<file path="src/rtl/instruction_fetch_requester.sv">
// Instruction fetch requester: issues one word request at a time from a PC register,
// hands the captured word to decode, and flags memories that never answer.
module instruction_fetch_requester #(
    parameter int                    ADDRES_BIT     = 32,
    parameter logic [ADDRES_BIT-1:0] RESET_PC       = 32'h8000_0000,
    parameter int                    DATA_BIT       = 32,
    parameter int                    TIMEOUT_CYCLES = 64
) (
    input  logic                  clk_i,
    input  logic                  rst_ni,
    output logic [ADDRES_BIT-1:0] address_o,
    output logic                  get_instruction_o,
    input  logic                  instruction_completed_i,
    input  logic [DATA_BIT-1:0]   read_data_i,
    input  logic                  redirect_i,
    input  logic [ADDRES_BIT-1:0] redirect_pc_i,
    output logic                  instr_valid_o,
    output logic [DATA_BIT-1:0]   instr_o,
    output logic [ADDRES_BIT-1:0] instr_pc_o,
    input  logic                  instr_ready_i,
    output logic                  fetch_error_o
);

    localparam int TW = $clog2(TIMEOUT_CYCLES + 1);

    typedef enum logic [1:0] {
        S_REQUEST = 2'd0,
        S_HOLD    = 2'd1,
        S_ERROR   = 2'd2
    } state_t;

    state_t                r_state;
    state_t                w_state_nxt;
    logic [ADDRES_BIT-1:0] r_pc;
    logic [ADDRES_BIT-1:0] w_pc_nxt;
    logic [DATA_BIT-1:0]   r_instr;
    logic [ADDRES_BIT-1:0] r_instr_pc;
    logic                  r_err;
    logic                  w_err_nxt;
    logic [TW-1:0]         r_tcnt;
    logic [TW-1:0]         w_tcnt_nxt;
    logic                  w_capture;
    logic                  w_req;

    // The request is masked while reset is held so memory never sees a stray fetch.
    assign w_req = (r_state == S_REQUEST) && rst_ni;

    always_ff @(posedge clk_i or negedge rst_ni) begin
        if (!rst_ni) begin
            r_state <= S_REQUEST;
            r_pc    <= RESET_PC;
            r_err   <= 1'b0;
            r_tcnt  <= '0;
        end else begin
            r_state <= w_state_nxt;
            r_pc    <= w_pc_nxt;
            r_err   <= w_err_nxt;
            r_tcnt  <= w_tcnt_nxt;
        end
    end

    always_comb begin
        w_state_nxt = r_state;
        w_pc_nxt    = r_pc;
        w_err_nxt   = r_err;
        w_tcnt_nxt  = r_tcnt;
        w_capture   = 1'b0;
        // Redirect wins over everything, including a same-cycle completion or handshake.
        if (redirect_i) begin
            w_state_nxt = S_REQUEST;
            w_pc_nxt    = {redirect_pc_i[ADDRES_BIT-1:2], 2'b00};
            w_err_nxt   = 1'b0;
            w_tcnt_nxt  = '0;
        end else begin
            case (r_state)
                S_REQUEST: begin
                    if (instruction_completed_i) begin
                        w_capture   = 1'b1;
                        w_pc_nxt    = r_pc + ADDRES_BIT'(4);
                        w_tcnt_nxt  = '0;
                        w_state_nxt = S_HOLD;
                    end else begin
                        w_tcnt_nxt = r_tcnt + TW'(1);
                        if (r_tcnt == TW'(TIMEOUT_CYCLES - 1)) begin
                            w_state_nxt = S_ERROR;
                            w_err_nxt   = 1'b1;
                        end
                    end
                end
                S_HOLD: begin
                    if (instr_ready_i) begin
                        w_state_nxt = S_REQUEST;
                        w_tcnt_nxt  = '0;
                    end
                end
                S_ERROR: begin
                    w_state_nxt = S_ERROR;
                end
                default: begin
                    w_state_nxt = S_REQUEST;
                end
            endcase
        end
    end

    always_ff @(posedge clk_i or negedge rst_ni) begin
        if (!rst_ni) begin
            r_instr    <= '0;
            r_instr_pc <= '0;
        end else if (w_capture) begin
            r_instr    <= read_data_i;
            r_instr_pc <= r_pc;
        end
    end

    assign address_o         = r_pc;
    assign get_instruction_o = w_req;
    assign instr_valid_o     = (r_state == S_HOLD);
    assign instr_o           = r_instr;
    assign instr_pc_o        = r_instr_pc;
    assign fetch_error_o     = r_err;

endmodule

</file>
<file path="config.mk">
export PLATFORM = asap7
export DESIGN_NAME = instruction_fetch_requester
export DESIGN_NICKNAME = d
export VERILOG_FILES = /design/src/rtl/instruction_fetch_requester.sv
export SDC_FILE = /design/constraint.sdc
export NUM_CORES = 1
export LEC_CHECK = 0
export BUFFER_PORTS_ARGS = -buffer_cell BUFx2_ASAP7_75t_R
export CORE_ASPECT_RATIO = 0.6
export CORE_MARGIN = 1.2
export CORE_UTILIZATION = 40
export CORNER = TC
export DETAILED_ROUTE_END_ITERATION = 16
export MAX_ROUTING_LAYER = M5
export PLACE_DENSITY = 0.62
export SYNTH_ARGS = -nofsm -noshare
export SYNTH_HDL_FRONTEND = slang
export SYNTH_SLANG_ARGS = --single-unit
</file>
<file path="constraint.sdc">
# times in ps, capacitances in fF
create_clock -name clk_i -period 770 [get_ports clk_i]
set_input_delay 154 -clock clk_i [delete_from_list [all_inputs] [get_ports clk_i]]
set_output_delay 154 -clock clk_i [all_outputs]
set_load 1 [all_outputs]
</file>
==> parameters.txt, run 1 <==
Parameter                              Value

Outcome
  Status ... finished clean

Synthesis
  Async SR Flop Fraction ... 100%
  Sequential area share after synthesis ... 47.4%
  Yosys synthesis warning count ... 1
  Number of distinct library cells after synthesis ... 37
  Basic-gate share of the synthesized area counting and, or, nand and nor cells ... 22.2%
  Compound-cell area share of the yosys netlist ... 18.3%
  Adder-cell share of the synthesized area ... 0%
  Mean Syn Cell Area ... 0.140 µm²
  Post-synthesis xor/xnor area fraction ... 2.38%
  Most frequently used flop master after synthesis ... DFFASRHQNx1_ASAP7_75t_R
  Count of state elements after synthesis ... 102
  Post-synthesis instance total ... 583
  Dominant combinational cell family by area after synthesis ... simple AND/OR/NAND/NOR gates
  Total standard cell area after synthesis ... 81.6 µm²

Pwr
  Net switching component of the power ... 0.138 mW
  Power per unit of standard cell area ... 3850 mW/mm²
  Leakage power summed over all cells ... 62.3 nW
  Int Power ... 0.245 mW
  Switching power share of the total ... 36.0%
  Total power ... 0.382 mW
  Proportion of power drawn by flip-flops and latches ... 45.1%
  Relative contribution of combinational cells to total power ... 31.3%
  Peak ir drop on the vdd network ... 1230 µV
  Clock Power Share ... 23.6%

Finish
  Post-route cell area ... 99.4 µm²
  Area added between synthesis and finish ... 21.8%
  Post-layout nets ... 891
  Sequential cell area ... 38.7 µm²
  Number of antenna diodes ... 0
  Filler Cell Count ... 1071
  Final standard cell utilization of the core ... 50.1%
  Area of the multi-input gates ... 35.0 µm²
  Fraction of layout cells with a size suffix above 1 ... 35.1%
  Commonest non-fill, non-tap cells in the layout ... BUFx2_ASAP7_75t_R (160), INVx1_ASAP7_75t_R (102), DFFASRHQNx1_ASAP7_75t_R (102), TIEHIx1_ASAP7_75t_R (102), OR3x1_ASAP7_75t_R (56)
  Non-filler instance count after layout ... 907
  Leading cell type in the layout, fill and taps excluded ... BUFx2_ASAP7_75t_R

Clock network
  Number of clock sinks ... 102
  Clock-pin transition on the worst setup and hold timing paths ... 33 ps
  Worst-skew pair later-pin latency ... 70 ps
  Number of buffers inserted by post-CTS setup repair ... 0
  Inserted Clock Buffers ... 9
  Clock tree from TritonCTS ... done
  Post-CTS Hold Fix Bufs ... 0
  H-tree level count ... 3
  CTS resizes ... 0
  Max Root-Sink Buffers ... 2
  Root Driver ... BUFx4_ASAP7_75t_R

Critical path
  Kind of critical path ... in -> out
  Largest fanout on the critical path ... 53
  Worst R2R Path Depth ... 5
  Critical Path Start ... rst_ni
  Kind of end point of the critical path ... output port
  Sequence of cells on the critical path ... BUFx3 > AND3x1 > BUFx2
  CP Data Arrival Time ... 288 ps
  Cell type of the slowest stage on the worst timing path ... BUFx3_ASAP7_75t_R
  Startpoint Class ... primary input
  Count of cell instances traversed by the critical path ... 3
  Family of cells with the greatest summed delay on the critical path ... buffers and inverters
  Required time reported for the critical path endpoint ... 616 ps
  Biggest cell delay along the critical path ... 65 ps
  Source of the worst register-to-register timing path ... r_state[1]
  Buffers and inverters on the worst path ... 2

Route
  Final wirelength ... 2050 µm
  Via-per-instance ratio ... 7.19
  Total via count in the routed design ... 6519
  Post-route DRC ... 0
  Routed length per placed instance ... 2.26 µm
  Router iterations before antenna repair ... 4
  First-iteration detailed-routing DRC count ... 147
  Remaining antenna violation count ... 0

Hold path
  Worst hold stages ... 1
  Worst Min Path Start ... r_tcnt[6]
  Worst hold path class ... reg -> reg

STA
  Count of endpoints failing setup in the final report ... 0
  Sum of negative setup slack ... 0 ps
  Setup slack of the critical path after layout ... 328 ps
  Number of pins exceeding their max-slew limit in the final report ... 0
  Hold Worst Slack ... 54.7 ps
  Transition time at the pin with the least slew margin ... 252 ps
  Final Hold Vio Count ... 0
  Setup repair after global routing missed its margin ... false
  Maximum clock skew at final layout ... 6.18 ps
  Crit share post-route ... 57.3%
  Max Clk Rate ... 2260 MHz
  Crit path time final ... 442 ps
  Max_slew headroom ... 21.3%

Global routing
  Wire length of the first global-routing pass ... 3120 µm
  Maximum number of pins on one net before global-route repair ... 66
  Via count of the first global-routing pass ... 5790
  GRT overflow ... 0
  Global routing usage summed across all routing layers ... 11.3%

Floorplanning
  Die boundary width ... 20.8 µm
  Top Ports ... 168
  Starting Density ... 41.2%
  Core Footprint ... 198 µm²
  Die height ... 13.5 µm
  Die footprint ... 281 µm²
  Number of standard-cell rows in the floorplan ... 40

Run
  Max-capacitance violation count ... 0

Placed design
  Worst slack at placement ... 299 ps
  Weighted congestion at the end of routability-driven global placement ... 0.639
  Cell Count Post-Placement ... 891
  Post-place instance area ... 97.4 µm²
  Number of port buffers ... 161
  Sum of net half-perimeters after detailed placement ... 1470 µm
## power groups by stage
stage	Sequential (mW)	Combinational, mW	Clock, mW
after floorplan	0.172	0.0815	0
after detailed placement	0.177	0.120	0
after global placement	0.176	0.119	0
after CTS	0.172	0.121	0.0914
final	0.172	0.120	0.0901
after global routing	0.174	0.127	0.0959
## kinds of logic after synthesis
kind of cell	Yosys count
other cells	2
buf+inv	146
simple gates	192
flops	102
xor+xnor	12
compound gates	129
## sequential cells by signal, indices dropped and copies added (netlist names)
signal	cells
r_tcnt	7
instr_o	32
address_o	30
fetch_error_o	1
r_state	2
instr_pc_o	30
## routing by layer
metal	up-vias	GRT usage (%)	wire length, µm
M1	2336	-	-
M2	3585	22.5	870
M3	490	14.8	846
M4	108	2.81	229
M5	0	2.77	101
M6	0	-	0
M7	-	-	0
## cells in the mapped netlist, drive strengths merged, types with 6 or more instances
library cell,count,share of area [%]
AND2,27,2.9
XNOR2,12,2.4
AO21,48,5.1
OAI21,11,1.6
NOR3,6,1.2
NAND2,6,0.64
DFFASRHQN,102,47
OA21,38,4.8
AOI21,6,0.86
OR2,9,0.96
OR3,56,6.0
OR4,22,2.8
AND3,42,4.5
INV,103,5.5
OA211,6,0.86
AO31,11,3.1
BUF,43,4.1
OR5,11,1.6
## area by class of cell
class | count | share of cell area (%)
clock inverters | 7 | 1.03
tie cells | 106 | 4.67
clock buffers | 9 | 0.924
flip-flops and latches | 102 | 38.9
well taps | 80 | 2.35
inverters | 103 | 4.55
multi-input cells | 333 | 35.2
repair buffers | 167 | 12.4
## worst paths after layout
kind / to / slack (ps)
max in group asynchronous: address_o[31] / 454
hold reg to reg: r_tcnt[6] / 55
setup / recovery: get_instruction_o / 328
hold / removal: r_tcnt[6] / 55
setup reg to reg: address_o[7] / 365
min in group asynchronous: instr_o[15] / 102
No activity file was read; power rests on OpenSTA's default activity.
==> run 2, diff against run 1 <==
==> constraint.sdc (replaced) <==
# times in ps, capacitances in fF
create_clock -name clk_i -period 410 [get_ports clk_i]
set_input_delay 82 -clock clk_i [delete_from_list [all_inputs] [get_ports clk_i]]
set_output_delay 82 -clock clk_i [all_outputs]
set_load 1 [all_outputs]
==> run 2 against run 1 <==
Against the previous run: critical path depth increased by 2; clock-buffer cell count unchanged; core utilization increased by 0.19 points; global-route usage about the same; die area unchanged; combinational power increased by 90%; design area increased by 0.38%; routed wire length decreased by 0.24%; clock skew decreased by 1.1 ps; power increased by 86%; sequential share of layout area decreased by 0.15 points; critical path type is now reg -> reg; highest routed layer unchanged.
==> parameters.txt, run 2 (synthesized netlist as in run 1, its figures left out) <==
Parameter                              Value

Outcome
  Status ... finished clean

STA
  Maximum clock skew at final layout ... 5.05 ps (-1.13 ps)
  Crit share post-route ... 81.1%
  Crit path time final ... 333 ps
  Final Hold Vio Count ... 0 (unchanged)
  Sum of negative setup slack ... 0 ps (unchanged)
  Max_slew headroom ... 35.9% (+15 points)
  Number of pins exceeding their max-slew limit in the final report ... 0 (unchanged)
  Count of endpoints failing setup in the final report ... 0 (unchanged)
  Setup repair after global routing missed its margin ... false
  Transition time at the pin with the least slew margin ... 205 ps (-46.8 ps)
  Max Clk Rate ... 3010 MHz

Clock network
  Inserted Clock Buffers ... 9 (unchanged)
  Clock tree from TritonCTS ... done
  CTS resizes ... 0 (unchanged)
  Worst-skew pair later-pin latency ... 69 ps (-2 ps)
  Root Driver ... BUFx4_ASAP7_75t_R
  Max Root-Sink Buffers ... 2 (unchanged)
  Number of clock sinks ... 102 (unchanged)
  H-tree level count ... 3 (unchanged)
  Number of buffers inserted by post-CTS setup repair ... 0 (unchanged)
  Post-CTS Hold Fix Bufs ... 0 (unchanged)
  Clock-pin transition on the worst setup and hold timing paths ... 33 ps (about the same)

Finish
  Non-filler instance count after layout ... 910 (+0.33%)
  Area added between synthesis and finish ... 22.2%
  Post-layout nets ... 894 (+0.34%)
  Fraction of layout cells with a size suffix above 1 ... 35.3% (+0.23 points)
  Filler Cell Count ... 1071 (unchanged)
  Number of flip-flops in the largest register ... 32 (unchanged)
  Number of antenna diodes ... 0 (unchanged)
  Post-route cell area ... 99.7 µm² (+0.38%)
  Commonest non-fill, non-tap cells in the layout ... BUFx2_ASAP7_75t_R (160), INVx1_ASAP7_75t_R (102), DFFASRHQNx1_ASAP7_75t_R (102), TIEHIx1_ASAP7_75t_R (102), OR3x1_ASAP7_75t_R (56)
  Leading cell type in the layout, fill and taps excluded ... BUFx2_ASAP7_75t_R

Pwr
  Peak ir drop on the vdd network ... 2550 µV (+110%)
  Int Power ... 0.458 mW (+87%)
  Net switching component of the power ... 0.254 mW (+84%)
  Relative contribution of combinational cells to total power ... 32.0% (+0.7 points)
  Leakage power summed over all cells ... 62.8 nW (+0.88%)
  Proportion of power drawn by flip-flops and latches ... 45.3% (+0.2 points)
  Clock Power Share ... 22.7% (-0.9 points)
  Switching power share of the total ... 35.6% (-0.38 points)
  Power per unit of standard cell area ... 7140 mW/mm² (+86%)

Floorplanning
  Top Ports ... 168 (unchanged)
  Core Footprint ... 198 µm² (unchanged)
  Starting Density ... 41.2% (unchanged)
  Number of standard-cell rows in the floorplan ... 40 (unchanged)
  Die boundary width ... 20.8 µm (unchanged)
  Die height ... 13.5 µm (unchanged)
  Die footprint ... 281 µm² (unchanged)

Global routing
  GRT overflow ... 0 (unchanged)
  Maximum number of pins on one net before global-route repair ... 103 (+56%)
  Wire length of the first global-routing pass ... 3130 µm (+0.32%)
  Global routing usage summed across all routing layers ... 11.4% (+0.024 points)
  Via count of the first global-routing pass ... 5803 (+0.22%)

Route
  Total via count in the routed design ... 6398 (-1.9%)
  Router iterations before antenna repair ... 4 (unchanged)
  Routed length per placed instance ... 2.24 µm (-0.57%)
  Via-per-instance ratio ... 7.03 (-2.2%)
  Remaining antenna violation count ... 0 (unchanged)
  Final wirelength ... 2040 µm (-0.24%)
  First-iteration detailed-routing DRC count ... 167 (+14%)
  Post-route DRC ... 0 (unchanged)

Critical path
  Kind of end point of the critical path ... register
  Family of cells with the greatest summed delay on the critical path ... simple AND/OR/NAND/NOR gates
  Sequence of cells on the critical path ... NAND3x1 > BUFx6f > OR4x1 > XNOR2x1 > AO21x1
  Startpoint Class ... register
  Cell type of the slowest stage on the worst timing path ... DFFASRHQNx1_ASAP7_75t_R
  Biggest cell delay along the critical path ... 98 ps (+33 ps)
  FF-to-FF setup slack ... 77 ps (-288 ps)
  CP Data Arrival Time ... 384 ps (+96 ps)
  Buffers and inverters on the worst path ... 1 (-1)
  Largest fanout on the critical path ... 38 (-28%)
  Required time reported for the critical path endpoint ... 461 ps (-155 ps)
  Kind of critical path ... reg -> reg

Placed design
  Number of port buffers ... 161 (unchanged)
  Sum of net half-perimeters after detailed placement ... 1490 µm (+0.75%)
  Weighted congestion at the end of routability-driven global placement ... 0.636 (-0.52%)
  Post-place instance area ... 97.9 µm² (+0.51%)
  Cell Count Post-Placement ... 894 (+0.34%)

Run
  Max-capacitance violation count ... 0 (unchanged)

Hold path
  Worst hold path class ... in -> reg
==> run 2: routing by layer <==
metal	vias up	wire (µm)	part of all wire [%]	global-route usage, %
M1	2341	-	-	-
M2	3515	890	44	22.4
M3	441	864	42	14.9
M4	101	194	9.5	3.26
M5	0	92	4.5	2.42
M6	0	0	0	-
M7	-	0	0	-
==> run 2: worst register-to-register path, delay by kind of cell, from the launching register on <==
family	cells	stage delay, ps
xor+xnor	1	23
simple gates	2	118
flops	1	98
compound gates	1	21
buf+inv	1	56
==> run 2: final timing paths <==
kind | depth (start not counted) | from | to
max in group asynchronous | 2 | rst_ni | address_o[31]
min | 3 | redirect_pc_i[22] | address_o[22]
min in group asynchronous | 2 | rst_ni | instr_o[18]
min reg2reg | 1 | r_tcnt[6] | r_tcnt[6]
max reg2reg | 5 | r_state[1] | address_o[9]
max | 5 | r_state[1] | address_o[9]
==> run 2: final cells by class <==
| class | count | area [µm²] | share of cell area, % |
|---|---|---|---|
| Inverter | 103 | 4.52 | 4.53 |
| Tie cell | 106 | 4.64 | 4.65 |
| Tap cell | 80 | 2.33 | 2.34 |
| Clock inverter | 7 | 0.904 | 0.906 |
| Timing Repair Buffer | 170 | 12.8 | 12.8 |
| Sequential cell | 102 | 38.7 | 38.8 |
| Clock buffer | 9 | 0.919 | 0.921 |
| Multi-Input combinational cell | 333 | 35.0 | 35.1 |
==> run 2: power by group through the flow <==
stage	clock network (mW)	logic (mW)	registers, mW
2_1_floorplan	0	0.153	0.323
3_3_place_gp	0	0.226	0.330
3_5_place_dp	0	0.228	0.331
4_1_cts	0.164	0.230	0.323
5_1_grt	0.172	0.241	0.325
6_report	0.161	0.228	0.323
==> run 2: metrics by stage <==
| stage | hold slack (ps) | utilization (%) | total power, mW | setup WS, ps |
|---|---|---|---|---|
| after floorplan | 54.8 | - | 0.476 | 133 |
| after detailed placement | 56.6 | 49.4 | 0.559 | 84.5 |
| after global routing | 20.6 | 50.3 | 0.739 | 71.1 |
| after CTS | 22.9 | 50.3 | 0.716 | 82.9 |
| final | 25.2 | 50.3 | 0.712 | 77.5 |
| after global placement | 56.6 | 49.4 | 0.556 | 87.0 |
==> run 3, diff against run 2 <==
--- a/config.mk
+++ b/config.mk
@@ -12,7 +12,7 @@
 export CORNER = TC
 export DETAILED_ROUTE_END_ITERATION = 16
 export MAX_ROUTING_LAYER = M5
-export PLACE_DENSITY = 0.62
+export PLACE_DENSITY = 0.65
 export SYNTH_ARGS = -nofsm -noshare
 export SYNTH_HDL_FRONTEND = slang
 export SYNTH_SLANG_ARGS = --single-unit
==> constraint.sdc (replaced) <==
# times in ps, capacitances in fF
create_clock -name clk_i -period 298 [get_ports clk_i]
set_input_delay 59.6 -clock clk_i [delete_from_list [all_inputs] [get_ports clk_i]]
set_output_delay 59.6 -clock clk_i [all_outputs]
set_load 1 [all_outputs]
==> run 3 against run 2 <==
Against the previous run: sequential share of layout area is 1.3 points lower; non-clock buffer count rose by 36; core utilization up 1.7 points; clock power rose by 45%; worst setup slack lost 72 ps; global-route usage grew 0.33 points; via count grew 3.8%; critical path depth did not move; design area up 3.4%; die area unchanged; combinational power rose by 48%; first-iteration DRC count rose by 14%.
==> parameters.txt, run 3 (synthesized netlist as in run 1, its figures left out) <==
Parameter                              Value

Outcome
  Status ... finished clean

Critical path
  Kind of end point of the critical path ... register
  FF-to-FF setup slack ... 5 ps (-72 ps)
  Source of the worst register-to-register timing path ... address_o[3]
  Kind of critical path ... reg -> reg
  Largest fanout on the critical path ... 6 (-84%)
  Worst flop-to-flop path endpoint ... address_o[12]
  Required time reported for the critical path endpoint ... 351 ps (-110 ps)
  Startpoint Class ... register
  CP Data Arrival Time ... 346 ps (-38 ps)
  Worst R2R Path Depth ... 5 (unchanged)

Clock network
  Number of clock sinks ... 102 (unchanged)
  Root Driver ... BUFx4_ASAP7_75t_R
  H-tree level count ... 3 (unchanged)
  Worst-skew pair later-pin latency ... 70 ps (about the same)
  Inserted Clock Buffers ... 9 (unchanged)
  Max Root-Sink Buffers ... 2 (unchanged)
  Clock-pin transition on the worst setup and hold timing paths ... 32 ps (about the same)
  Clock tree from TritonCTS ... done

Route
  Final wirelength ... 2080 µm (+2.1%)
  Router iterations before antenna repair ... 4 (unchanged)
  Total via count in the routed design ... 6643 (+3.8%)
  Via-per-instance ratio ... 7.01 (-0.23%)
  First-iteration detailed-routing DRC count ... 191 (+14%)
  Post-route DRC ... 0 (unchanged)
  Routed length per placed instance ... 2.20 µm (-1.9%)
  Remaining antenna violation count ... 0 (unchanged)

Pwr
  Peak ir drop on the vdd network ... 3650 µV (+43%)
  Relative contribution of combinational cells to total power ... 33.5% (+1.5 points)
  Proportion of power drawn by flip-flops and latches ... 43.3% (-2.0 points)
  Clock Power Share ... 23.2% (+0.5 points)
  Switching power share of the total ... 34.3% (-1.3 points)
  Power per unit of standard cell area ... 9780 mW/mm² (+37%)
  Net switching component of the power ... 0.346 mW (+37%)
  Int Power ... 0.663 mW (+45%)
  Leakage power summed over all cells ... 68.2 nW (+8.6%)

Finish
  Number of antenna diodes ... 0 (unchanged)
  Leading cell type in the layout, fill and taps excluded ... BUFx2_ASAP7_75t_R
  Post-route cell area ... 103 µm² (+3.4%)
  Post-layout nets ... 931 (+4.1%)
  Number of flip-flops in the largest register ... 32 (unchanged)
  Commonest non-fill, non-tap cells in the layout ... BUFx2_ASAP7_75t_R (163), INVx1_ASAP7_75t_R (102), DFFASRHQNx1_ASAP7_75t_R (102), TIEHIx1_ASAP7_75t_R (102), OR3x1_ASAP7_75t_R (55)
  Non-filler instance count after layout ... 947 (+4.1%)
  Area added between synthesis and finish ... 26.4%
  Fraction of layout cells with a size suffix above 1 ... 38.1% (+2.8 points)

Floorplanning
  Die height ... 13.5 µm (unchanged)
  Number of standard-cell rows in the floorplan ... 40 (unchanged)
  Starting Density ... 41.2% (unchanged)
  Core Footprint ... 198 µm² (unchanged)
  Die footprint ... 281 µm² (unchanged)
  Top Ports ... 168 (unchanged)
  Die boundary width ... 20.8 µm (unchanged)

Global routing
  Maximum number of pins on one net before global-route repair ... 103 (unchanged)
  Wire length of the first global-routing pass ... 3210 µm (+2.4%)
  Via count of the first global-routing pass ... 5905 (+1.8%)
  GRT overflow ... 0 (unchanged)
  Global routing usage summed across all routing layers ... 11.7% (+0.33 points)

STA
  Sum of negative setup slack ... 0 ps (unchanged)
  Maximum clock skew at final layout ... 5.27 ps (+0.221 ps)
  Count of endpoints failing setup in the final report ... 0 (unchanged)
  Setup repair after global routing missed its margin ... false
  Number of pins exceeding their max-slew limit in the final report ... 0 (unchanged)
  Crit share post-route ... 98.3% (+17 points)
  Max_slew headroom ... 17.8% (-18 points)
  Max Clk Rate ... 3410 MHz (+14%)
  Crit path time final ... 293 ps (-39.6 ps)
  Transition time at the pin with the least slew margin ... 263 ps (+58.0 ps)
  Final Hold Vio Count ... 0 (unchanged)

Placed design
  Number of port buffers ... 161 (unchanged)
  Sum of net half-perimeters after detailed placement ... 1540 µm (+3.3%)
  Weighted congestion at the end of routability-driven global placement ... 0.647 (+1.8%)
  Cell Count Post-Placement ... 921 (+3.0%)
  Post-place instance area ... 100 µm² (+2.6%)

Run
  Max-capacitance violation count ... 0 (unchanged)

Hold path
  Worst hold path class ... in -> async
==> run 3: power by group through the flow <==
stage | clock (mW) | sequential, mW | combinational, mW
finish | 0.234 | 0.437 | 0.338
global route | 0.251 | 0.440 | 0.358
CTS | 0.239 | 0.436 | 0.339
floorplan | 0 | 0.445 | 0.211
detailed placement | 0 | 0.447 | 0.335
global placement | 0 | 0.446 | 0.332
==> run 3: per-layer routing <==
metal / vias to the layer above / wire (µm) / global-route usage [%]
M4: 97 / 252 / 3.44
M5: 0 / 90 / 2.52
M3: 514 / 877 / 15.6
M1: 2419 / - / -
M2: 3613 / 863 / 22.7
M7: - / 0 / -
M6: 0 / 0 / -
==> run 3: area by class of cell <==
type	count	area [µm²]
well taps	80	2.33
inverters	103	4.52
clock inverters	5	0.510
repair buffers	206	16.1
clock buffers	11	1.27
tie cells	106	4.64
fillers	1099	95.1
flip-flops and latches	102	38.7
multi-input cells	334	35.1
==> run 3: repair_timing <==
action	CTS	global route
resized for setup	0	2
setup buffers	3	3
hold endpoints to repair	0	3
hold buffers	0	3
gates cloned	0	1
pin swaps	0	2
setup endpoints to repair	1	5
==> run 3: worst max-delay path by stage <==
stage	startpoint	endpoint
finish	address_o[3]	address_o[12]
CTS	address_o[6]	address_o[12]
floorplan	address_o[6]	address_o[28]
detailed placement	address_o[6]	address_o[24]
global placement	address_o[6]	address_o[24]
global route	address_o[2]	address_o[12]
==> run 3: through the flow <==
stage          utilization, %  power [mW]  hold slack [ps]  setup slack [ps]
6_report                 52.0        1.01             5.02              5.12
5_1_grt                  52.0        1.05            0.613             0.735
4_1_cts                  51.7        1.01             1.53              4.01
3_5_place_dp             50.7       0.782             56.9              4.46
3_3_place_gp             50.7       0.779             56.4              7.64
2_1_floorplan               -       0.655             32.9              20.7
==> run 3: worst max-delay path: stages, from the launching register on <==
cell and delay (ps):
DFFASRHQNx1_ASAP7_75t_R 76, OR5x2_ASAP7_75t_R 73, BUFx6f_ASAP7_75t_R 27, OR5x1_ASAP7_75t_R 48, XNOR2x2_ASAP7_75t_R 31, AO21x1_ASAP7_75t_R 19
